$ cat config.mk
export PLATFORM = asap7
export DESIGN_NAME = instr_boot_loader
export DESIGN_NICKNAME = d
export VERILOG_FILES = /design/src/rtl/instr_boot_loader.sv
export SDC_FILE = /design/constraint.sdc
export NUM_CORES = 1
export LEC_CHECK = 0
export BUFFER_PORTS_ARGS = -buffer_cell BUFx2_ASAP7_75t_R
export CAP_MARGIN = 40
export CORE_MARGIN = 3
export CORE_UTILIZATION = 30
export CORNER = WC
export DETAILED_ROUTE_END_ITERATION = 10
export MAX_ROUTING_LAYER = M5
export PLACE_DENSITY = 0.58
export SYNTH_ARGS = -nofsm -noshare
export SYNTH_HDL_FRONTEND = slang
export SYNTH_SLANG_ARGS = --single-unit
$ cat constraint.sdc
# times in ps, capacitances in fF
create_clock -name clk -period 803 [get_ports clk]
set_input_delay 0 -clock clk [delete_from_list [all_inputs] [get_ports clk]]
set_output_delay 0 -clock clk [all_outputs]
set_load 2 [all_outputs]
$ cat src/rtl/instr_boot_loader.sv
`timescale 1ns/1ps
`default_nettype none
// ============================================================================
// Module   : instr_boot_loader
// Purpose  : Program-load stage for the instruction memory. Receives a byte
//            stream made of a 16-bit little-endian word-count header followed
//            by little-endian 32-bit instruction words. Each assembled word is
//            written to consecutive word addresses from 0 with a
//            request/valid handshake. core_enable is raised once the whole
//            program has been written.
// Ports    : clk, rst (async, active-high)
//            start                  - begin a load (IDLE/DONE/ERR only)
//            rx_data/rx_valid/rx_ready - byte stream handshake
//            mem_request/mem_we_re/mem_mask/mem_address/mem_w_data/mem_valid
//                                   - instruction-memory write port
//            core_enable            - program loaded, core may run
//            load_error             - header count larger than memory depth
//            words_loaded           - words written since last start
// Revision : 1.0 - initial release
// ============================================================================
module instr_boot_loader #(
    parameter int ADDR_W = 8
) (
    input  logic              clk,
    input  logic              rst,
    input  logic              start,
    input  logic [7:0]        rx_data,
    input  logic              rx_valid,
    output logic              rx_ready,
    output logic              mem_request,
    output logic              mem_we_re,
    output logic [3:0]        mem_mask,
    output logic [ADDR_W-1:0] mem_address,
    output logic [31:0]       mem_w_data,
    input  logic              mem_valid,
    output logic              core_enable,
    output logic              load_error,
    output logic [ADDR_W:0]   words_loaded
);

    localparam logic [2:0] c_S_IDLE  = 3'd0;
    localparam logic [2:0] c_S_LEN0  = 3'd1;
    localparam logic [2:0] c_S_LEN1  = 3'd2;
    localparam logic [2:0] c_S_BYTE  = 3'd3;
    localparam logic [2:0] c_S_WRITE = 3'd4;
    localparam logic [2:0] c_S_DONE  = 3'd5;
    localparam logic [2:0] c_S_ERR   = 3'd6;

    // Memory depth, one bit wider than the 16-bit header so 2**16 is representable.
    localparam logic [16:0] c_DEPTH = 17'(1) << ADDR_W;

    logic [2:0]        r_state;
    logic [15:0]       r_len;
    logic [1:0]        r_byte_idx;
    logic [ADDR_W-1:0] r_addr;
    logic [ADDR_W:0]   r_count;
    logic [31:0]       r_data;
    logic              r_core_enable;
    logic              r_load_error;

    logic              w_rx_ready;
    logic              w_accept;
    logic [15:0]       w_len_full;
    logic [ADDR_W:0]   w_count_next;
    logic              w_last_word;

    // rx_ready is a pure decode of the state so the stream stalls while a
    // write is outstanding and in every non-receiving state.
    assign w_rx_ready   = (r_state == c_S_LEN0) || (r_state == c_S_LEN1) ||
                          (r_state == c_S_BYTE);
    assign w_accept     = rx_valid && w_rx_ready;
    assign w_len_full   = {rx_data, r_len[7:0]};
    assign w_count_next = r_count + 1'b1;
    assign w_last_word  = (17'(w_count_next) == {1'b0, r_len});

    always_ff @(posedge clk or posedge rst) begin
        if (rst) begin
            r_state       <= c_S_IDLE;
            r_len         <= '0;
            r_byte_idx    <= '0;
            r_addr        <= '0;
            r_count       <= '0;
            r_data        <= '0;
            r_core_enable <= 1'b0;
            r_load_error  <= 1'b0;
        end else begin
            case (r_state)
                c_S_IDLE, c_S_DONE, c_S_ERR: begin
                    if (start) begin
                        r_state       <= c_S_LEN0;
                        r_addr        <= '0;
                        r_count       <= '0;
                        r_byte_idx    <= '0;
                        r_core_enable <= 1'b0;
                        r_load_error  <= 1'b0;
                    end
                end
                c_S_LEN0: begin
                    if (w_accept) begin
                        r_len[7:0] <= rx_data;
                        r_state    <= c_S_LEN1;
                    end
                end
                c_S_LEN1: begin
                    if (w_accept) begin
                        r_len[15:8] <= rx_data;
                        if (w_len_full == 16'd0) begin
                            r_state       <= c_S_DONE;
                            r_core_enable <= 1'b1;
                        end else if ({1'b0, w_len_full} > c_DEPTH) begin
                            r_state      <= c_S_ERR;
                            r_load_error <= 1'b1;
                        end else begin
                            r_state <= c_S_BYTE;
                        end
                    end
                end
                c_S_BYTE: begin
                    if (w_accept) begin
                        r_data[8*r_byte_idx +: 8] <= rx_data;
                        r_byte_idx                <= r_byte_idx + 1'b1;
                        if (r_byte_idx == 2'd3) begin
                            r_state <= c_S_WRITE;
                        end
                    end
                end
                c_S_WRITE: begin
                    if (mem_valid) begin
                        // Address wraps naturally; it only reaches the top
                        // when the header asked for the full memory depth.
                        r_addr  <= r_addr + 1'b1;
                        r_count <= w_count_next;
                        if (w_last_word) begin
                            r_state       <= c_S_DONE;
                            r_core_enable <= 1'b1;
                        end else begin
                            r_state <= c_S_BYTE;
                        end
                    end
                end
                default: begin
                    r_state <= c_S_IDLE;
                end
            endcase
        end
    end

    assign rx_ready     = w_rx_ready;
    assign mem_request  = (r_state == c_S_WRITE);
    assign mem_we_re    = mem_request;
    assign mem_mask     = mem_request ? 4'b1111 : 4'b0000;
    assign mem_address  = r_addr;
    assign mem_w_data   = r_data;
    assign core_enable  = r_core_enable;
    assign load_error   = r_load_error;
    assign words_loaded = r_count;

endmodule
`default_nettype wire

==> out/metrics.yaml, run 1 <==
syn_area_um2: 58.5
htree_num_levels: 3
final_common_cell: "BUFx2"
p_sw_share_pct: 37.2
r2r-start: "r_state[2]$_DFFE_PP0P_"
cts_tree: "done"
critPathKind: "register to register"
yosysTopAreaCellShare_pct: 46.6
ys_top_cells_by_area: "DFFASRHQNx1 (47%), OA21x2 (9.4%), NAND2x1 (7.2%)"
netlist_instances: 415
crit_path_max_incr_delay_ps: 148
setup_viol: 0
drv_slew: 0
endpoint_kind: "register"
grt_pass1_vias: 3819
synth_top_area_cell: "DFFASRHQNx1"
setup_tns_ps: 0
final_cell_mix: "BUFx2 (102), DFFASRHQNx1 (72), TIEHIx1 (72)"
grtUsageTotal_pct: 5.60
fin_worst_skew_ps: 6.65
tightest_slew_ps: 237
dieArea_um2: 399
route.detailed.drc: 0
cp.buffers_inverters: 1
crit_arrival_ps: 645
hpwl_um: 1040
p_leak_uw: 0.715
p_int_uw: 251
drt_first_pass_iters: 2
seqPwrFrac_pct: 37.8
grt_pass1_wl_um: 2200
pin_count: 71
clkLatencyLatePin_ps: 93
clk_pin_slew_ps: 35
cts.sinks: 72
vias_per_cell: 6.29
p_sw_uw: 149
avgRoutedWirePerCell_um: 2.13
drv_cap: 0
rsz0062_at_grt: "false"
cp.depth: 5
drt-initial-drc-count: 94
slowest_stage: "DFFASRHQNx1"
start_util_pct: 31.1
cp_max_fo: 21
combPwrFrac_pct: 47.4
cts.path.max_buffers: 2
areaGrowthSynthToFinish_pct: 22.3
drive_above_1_share_pct: 37.3
port-buffer-count: 70
ir_drop_v: 0.00116
synthDistinctLibCells: 37
row_count: 50
place_ws_ps: 228
core_area_um2: 188
r2r_cells: 5
status: "finished clean"
wl_um: 1440
nets: 585
worstHoldPathType: "input port to register"
avgSynthCellArea_um2: 0.141
crit_path_start_kind: "register"
overflow: 0
yosysSeqAreaShare_pct: 46.6
max_freq_ghz: 1.72
p_per_area_nw_per_um2: 5610
layout_setup_ws_ps: 223
n_antenna_cell: 0
cp-endpoint: "mem_address[5]$_DFFE_PP0P_"
place_congestion: 0.566
yosysWarnings: 1
grt_max_degree: 52
die_y_um: 20.0
final.fill_count: 929
synth_seq_cells: 72
period_needed_ps: 580
post-route-period-util_pct: 72.2
chipWidth_um: 20.0
cp_common_cell: "NAND2x1"
hold_viol_final: 0
worstPathCellList: "INVx2 -> AND3x1 -> NAND2x1 -> OR4x1 -> NAND2x1"
rrSetupSlack_ps: 223
ant_nets: 0
numCtsBuffers: 9
cts_root_buffer: "BUFx4"
vias: 4255
rr_endpoint: "mem_address[5]$_DFFE_PP0P_"
crit_start: "r_state[2]$_DFFE_PP0P_"
cts.repair.resized: 0
relSlewSlack_pct: 26.0
clkPwrFrac_pct: 14.8
cp.required_ps: 867
cp_top_family: "simple AND/OR/NAND/NOR gates"
state kept, by name (all words and copies together), names as in the netlist:
register	count
r_byte_idx	2
mem_address	8
r_len	16
r_state	3
load_error	1
mem_w_data	32
words_loaded	9
core_enable	1
routing by layer:
layer  GRT usage, %  wire, µm  up-vias
M7                -         0        -
M6                -         0        0
M5            0.989        41        0
M4             3.24       197       41
M3             7.76       641      212
M2             9.18       561     2411
M1                -         -     1591
worst min-delay path, delay by kind of cell:
family	cells	cell delay [ps]
buffers and inverters	2	61
and+or+nand+nor	1	37
AOI/OAI and AO/OA	1	26
power by group through the flow:
| stage | clock network, µW | logic [µW] | registers, µW |
|---|---|---|---|
| floorplan | 0 | 157 | 147 |
| global placement | 0 | 188 | 153 |
| detailed placement | 0 | 190 | 154 |
| CTS | 60.1 | 192 | 152 |
| global route | 62.7 | 202 | 154 |
| finish | 59.5 | 190 | 152 |
logic make-up after synthesis:
logic type / after synthesis / share of synthesized area (%)
buffers and inverters: 89 / 8.44
xor gates and xnor gates: 17 / 4.73
DFF: 72 / 46.6
AOI/OAI and AO/OA: 117 / 21.2
and+or+nand+nor: 119 / 19.0
other: 1 / 0.0747
worst min path at each step:
stage | from | to | slack, ps | depth (start not counted)
finish | rx_data[0] | mem_w_data[8]$_DFFE_PP0P_ | 6 | 4
floorplan | rx_data[2] | r_len[10]$_DFFE_PP0P_ | 15 | 1
detailed placement | rx_data[4] | r_len[12]$_DFFE_PP0P_ | 60 | 2
CTS | rx_data[0] | mem_w_data[8]$_DFFE_PP0P_ | 2 | 4
global route | rx_data[0] | mem_w_data[8]$_DFFE_PP0P_ | 2 | 4
global placement | rx_data[4] | mem_w_data[20]$_DFFE_PP0P_ | 58 | 2
synthesized netlist by cell type:
library cell and count:
OR3x1 13, INVx2 2, OR5x1 1, AO21x1 34
AO211x2 1, BUFx3 6, NAND2x1 48, AOI221x1 2
NOR3x1 2, AOI21x1 3, OAI22x1 1, NAND3x2 1
AOI211x1 1, XNOR2x1 2, AO32x1 3, XNOR2x2 13
OA21x2 54, TIEHIx1 1, OR2x2 11, BUFx2 19
OA211x2 1, AO22x1 4, AND2x2 10, XOR2x1 1
OR4x1 6, XOR2x2 1, DFFASRHQNx1 72, OAI21x1 11
AND5x1 4, AND4x1 3, AND2x4 1, INVx1 60
AND3x1 13, BUFx6f 2, AO21x2 1, OA31x2 1
NOR2x1 6
stage by stage:
step / util, % / hold slack (ps) / area [µm²] / total power, µW / instances
finish: 38.1 / 5.92 / 71.6 / 401 / 676
floorplan: - / 14.8 / 61.6 / 305 / 486
CTS: 38.1 / 2.01 / 71.6 / 404 / 676
global placement: 36.0 / 58.0 / 67.6 / 342 / 631
global route: 38.1 / 1.67 / 71.6 / 419 / 676
detailed placement: 36.0 / 59.7 / 67.6 / 343 / 631
area by class of cell:
cell class	count	area, µm²	share of cell area (%)
flip-flops and latches	72	27.3	38.1
multi-input cells	253	26.3	36.7
repair buffers	102	7.44	10.4
tie cells	72	3.15	4.40
well taps	100	2.92	4.07
inverters	62	2.77	3.87
clock buffers	12	1.50	2.10
clock inverters	3	0.277	0.387
repair_timing:
action                     CTS  global route
hold endpoints to repair   103             0
hold buffers                30             0
setup buffers                0             0
setup endpoints to repair    0             0
(Power assumes the default switching activity.)
==> inputs of run 2 (changes only) <==
--- a/config.mk
+++ b/config.mk
@@ -5,6 +5,7 @@
 export SDC_FILE = /design/constraint.sdc
 export NUM_CORES = 1
 export LEC_CHECK = 0
+export ABC_AREA = 1
 export BUFFER_PORTS_ARGS = -buffer_cell BUFx2_ASAP7_75t_R
 export CAP_MARGIN = 40
 export CORE_MARGIN = 3
==> constraint.sdc (replaced) <==
# times in ps, capacitances in fF
create_clock -name clk -period 570 [get_ports clk]
set_input_delay 0 -clock clk [delete_from_list [all_inputs] [get_ports clk]]
set_output_delay 0 -clock clk [all_outputs]
set_load 2 [all_outputs]
==> run 2 against run 1 <==
  * Critical path depth up 7
  * Via count down 3.2%
  * Core utilization up 0.43 points
  * Total power up 28%
  * Sequential share of layout area about the same
  * Worst setup slack worse by 150 ps
  * Synthesized area down 2.2%
  * Clock skew down 0.25 ps
  * Register-to-register slack worse by 150 ps
  * Combinational power up 28%
  * Flip-flop and latch count unchanged
  * Routed wire length down 1.9%
  * Critical endpoint is now core_enable$_DFFE_PP0P_
  * Largest power group unchanged
  * Highest routed layer unchanged
==> out/metrics.yaml, run 2 <==
start_util_pct: 30.8
relSlewSlack_pct: 25.3
endpoint_kind: "register"
fin_worst_skew_ps: 6.40
grt_max_degree: 49
cts_setup_buffers: 0
clkLatencyLatePin_ps: 95
cp.buffers_inverters: 2
synth_seq_cells: 72
clk_pin_slew_ps: 38
grt_pass1_vias: 3840
drt_first_pass_iters: 4
cts.repair.resized: 0
route.detailed.drc: 0
grt_pass1_wl_um: 2150
vias_per_cell: 5.92
nets: 604
seqPwrFrac_pct: 36.9
worstHoldPathType: "input port to async pin"
netlist_instances: 417
tightest_slew_ps: 239
numCtsBuffers: 9
period_needed_ps: 493
synth_ff_type: "DFFASRHQNx1"
setup_tns_ps: 0
vias: 4118
clkPwrFrac_pct: 15.9
place_ws_ps: 89.5
hold_buffers: 37
yosysWarnings: 1
setup_viol: 0
cts.sinks: 72
rsz0062_at_grt: "false"
p_int_uw: 304
htree_num_levels: 3
cp_top_family: "simple AND/OR/NAND/NOR gates"
dieArea_um2: 393
final.fill_count: 956
largest_register_ffs: 32
place_congestion: 0.576
max_freq_ghz: 2.03
post-route-period-util_pct: 86.5
worstPathCellList: "NOR2x2 -> NAND2x2 -> NOR2x2 -> INVx2 -> NAND2x1 -> XOR2x2 -> NOR2x1 -> NAND2x1 -> OAI21x1 -> NAND3x1 -> AOI21x1 -> BUFx2"
cts_root_buffer: "BUFx4"
port-buffer-count: 70
hpwl_um: 1050
avgSynthCellArea_um2: 0.137
row_count: 50
hold_viol_final: 0
yosysSeqAreaShare_pct: 47.7
wl_um: 1410
drive_above_1_share_pct: 31.5
pin_count: 71
yosysTopAreaCellShare_pct: 47.7
cp_max_fo: 5
synth_commonest_cells: "DFFASRHQNx1 (72), INVx1 (72), NOR2x1 (55)"
crit_arrival_ps: 559
dpl.cell_count: 642
n_antenna_cell: 0
ys_top_cells_by_area: "DFFASRHQNx1 (48%), NOR2x1 (8.4%), AO21x1 (7.2%)"
finalHoldWorstSlack_ps: 2.74
combPwrFrac_pct: 47.3
grtUsageTotal_pct: 5.70
avgRoutedWirePerCell_um: 2.03
drv_slew: 0
ant_nets: 0
crit_path_max_incr_delay_ps: 123
cts.path.max_buffers: 2
cts_tree: "done"
areaGrowthSynthToFinish_pct: 25.0
cp.required_ps: 636
power_uw: 514
ir_drop_v: 0.00211
chipWidth_um: 19.8
drt-initial-drc-count: 80
async_flop_share_pct: 100
layout.cells.non_filler: 696
slowest_stage: "DFFASRHQNx1"
p_per_area_nw_per_um2: 7180
synthDistinctLibCells: 33
synth_top_area_cell: "DFFASRHQNx1"
status: "finished clean"
critPathKind: "register to register"
p_leak_uw: 0.694
p_sw_uw: 209
p_sw_share_pct: 40.6
syn_area_um2: 57.2
final_common_cell: "BUFx2"
crit_path_start_kind: "register"
drv_cap: 0
layout_setup_ws_ps: 76.9
overflow: 0
die_y_um: 19.8
final_cell_mix: "BUFx2 (111), DFFASRHQNx1 (72), TIEHIx1 (72)"
core_area_um2: 186
-- run 2: cell types whose count changed after synthesis, moves of 9 or more --
cell / delta
NAND2x1: -21
OR3x1: -9
OR2x2: -11
AO21x1: +13
OA21x2: -38
XNOR2x2: -13
NOR2x1: +49
INVx1: +12
-- run 2: cells by family (layout without fill, tap and decap cells) --
family	count (synthesis)	after routing	share of synthesized area, %
AO/OA/AOI/OAI	100	100	17.8
XOR/XNOR	9	9	2.55
buffers and inverters	104	212	9.68
flip-flops	72	72	47.7
other	1	72	0.0764
AND/OR/NAND/NOR	131	131	22.2
-- run 2: worst paths after layout --
path	from	endpoint	slack, ps	cells past startpoint
min reg2reg	load_error$_DFFE_PP0P_	load_error$_DFFE_PP0P_	86	1
min	rst	mem_address[2]$_DFFE_PP0P_	3	4
min in group clk	rx_data[6]	mem_w_data[14]$_DFFE_PP0P_	6	4
max reg2reg	words_loaded[0]$_DFFE_PP0P_	core_enable$_DFFE_PP0P_	77	12
max	words_loaded[0]$_DFFE_PP0P_	core_enable$_DFFE_PP0P_	77	12
max in group asynchronous	rst	mem_w_data[20]$_DFFE_PP0P_	383	5
-- run 2: area by class of cell --
cell class	count	area, µm²	area share [%]
tie	72	3.15	4.40
multi-input combinational	240	24.4	34.0
inverter	84	3.92	5.48
tap	100	2.92	4.07
clock buffer	11	1.27	1.77
clock inverter	5	0.481	0.672
timing repair buffer	112	8.18	11.4
sequential	72	27.3	38.1
-- run 2: power groups by stage --
| stage | clock network, µW | registers (µW) | logic (µW) |
|---|---|---|---|
| 6_report | 81.5 | 189 | 243 |
| 5_1_grt | 86.4 | 192 | 258 |
| 4_1_cts | 82.6 | 189 | 246 |
| 3_5_place_dp | 0 | 192 | 238 |
| 3_3_place_gp | 0 | 192 | 236 |
| 2_1_floorplan | 0 | 188 | 188 |
-- run 2: per-stage QoR --
step | instance area, µm² | util (%)
6_report | 71.6 | 38.5
5_1_grt | 71.6 | 38.5
4_1_cts | 71.5 | 38.5
3_5_place_dp | 67.1 | 36.1
3_3_place_gp | 67.1 | 36.1
2_1_floorplan | 60.3 | -
-- run 2: worst register-to-register path, stage by stage (launching register included) --
cell         delay (ps)
DFFASRHQNx1         123
NOR2x2               55
NAND2x2              35
NOR2x2               33
INVx2                19
NAND2x1              16
XOR2x2               42
NOR2x1               20
NAND2x1              20
OAI21x1              29
NAND3x1              24
AOI21x1              20
BUFx2                29
-- run 2: per-layer routing --
layer  track usage [%]  wire length [µm]
M3                7.98               628
M5                1.02                40
M4                3.33               189
M7                   -                 0
M6                   -                 0
M2                9.24               555
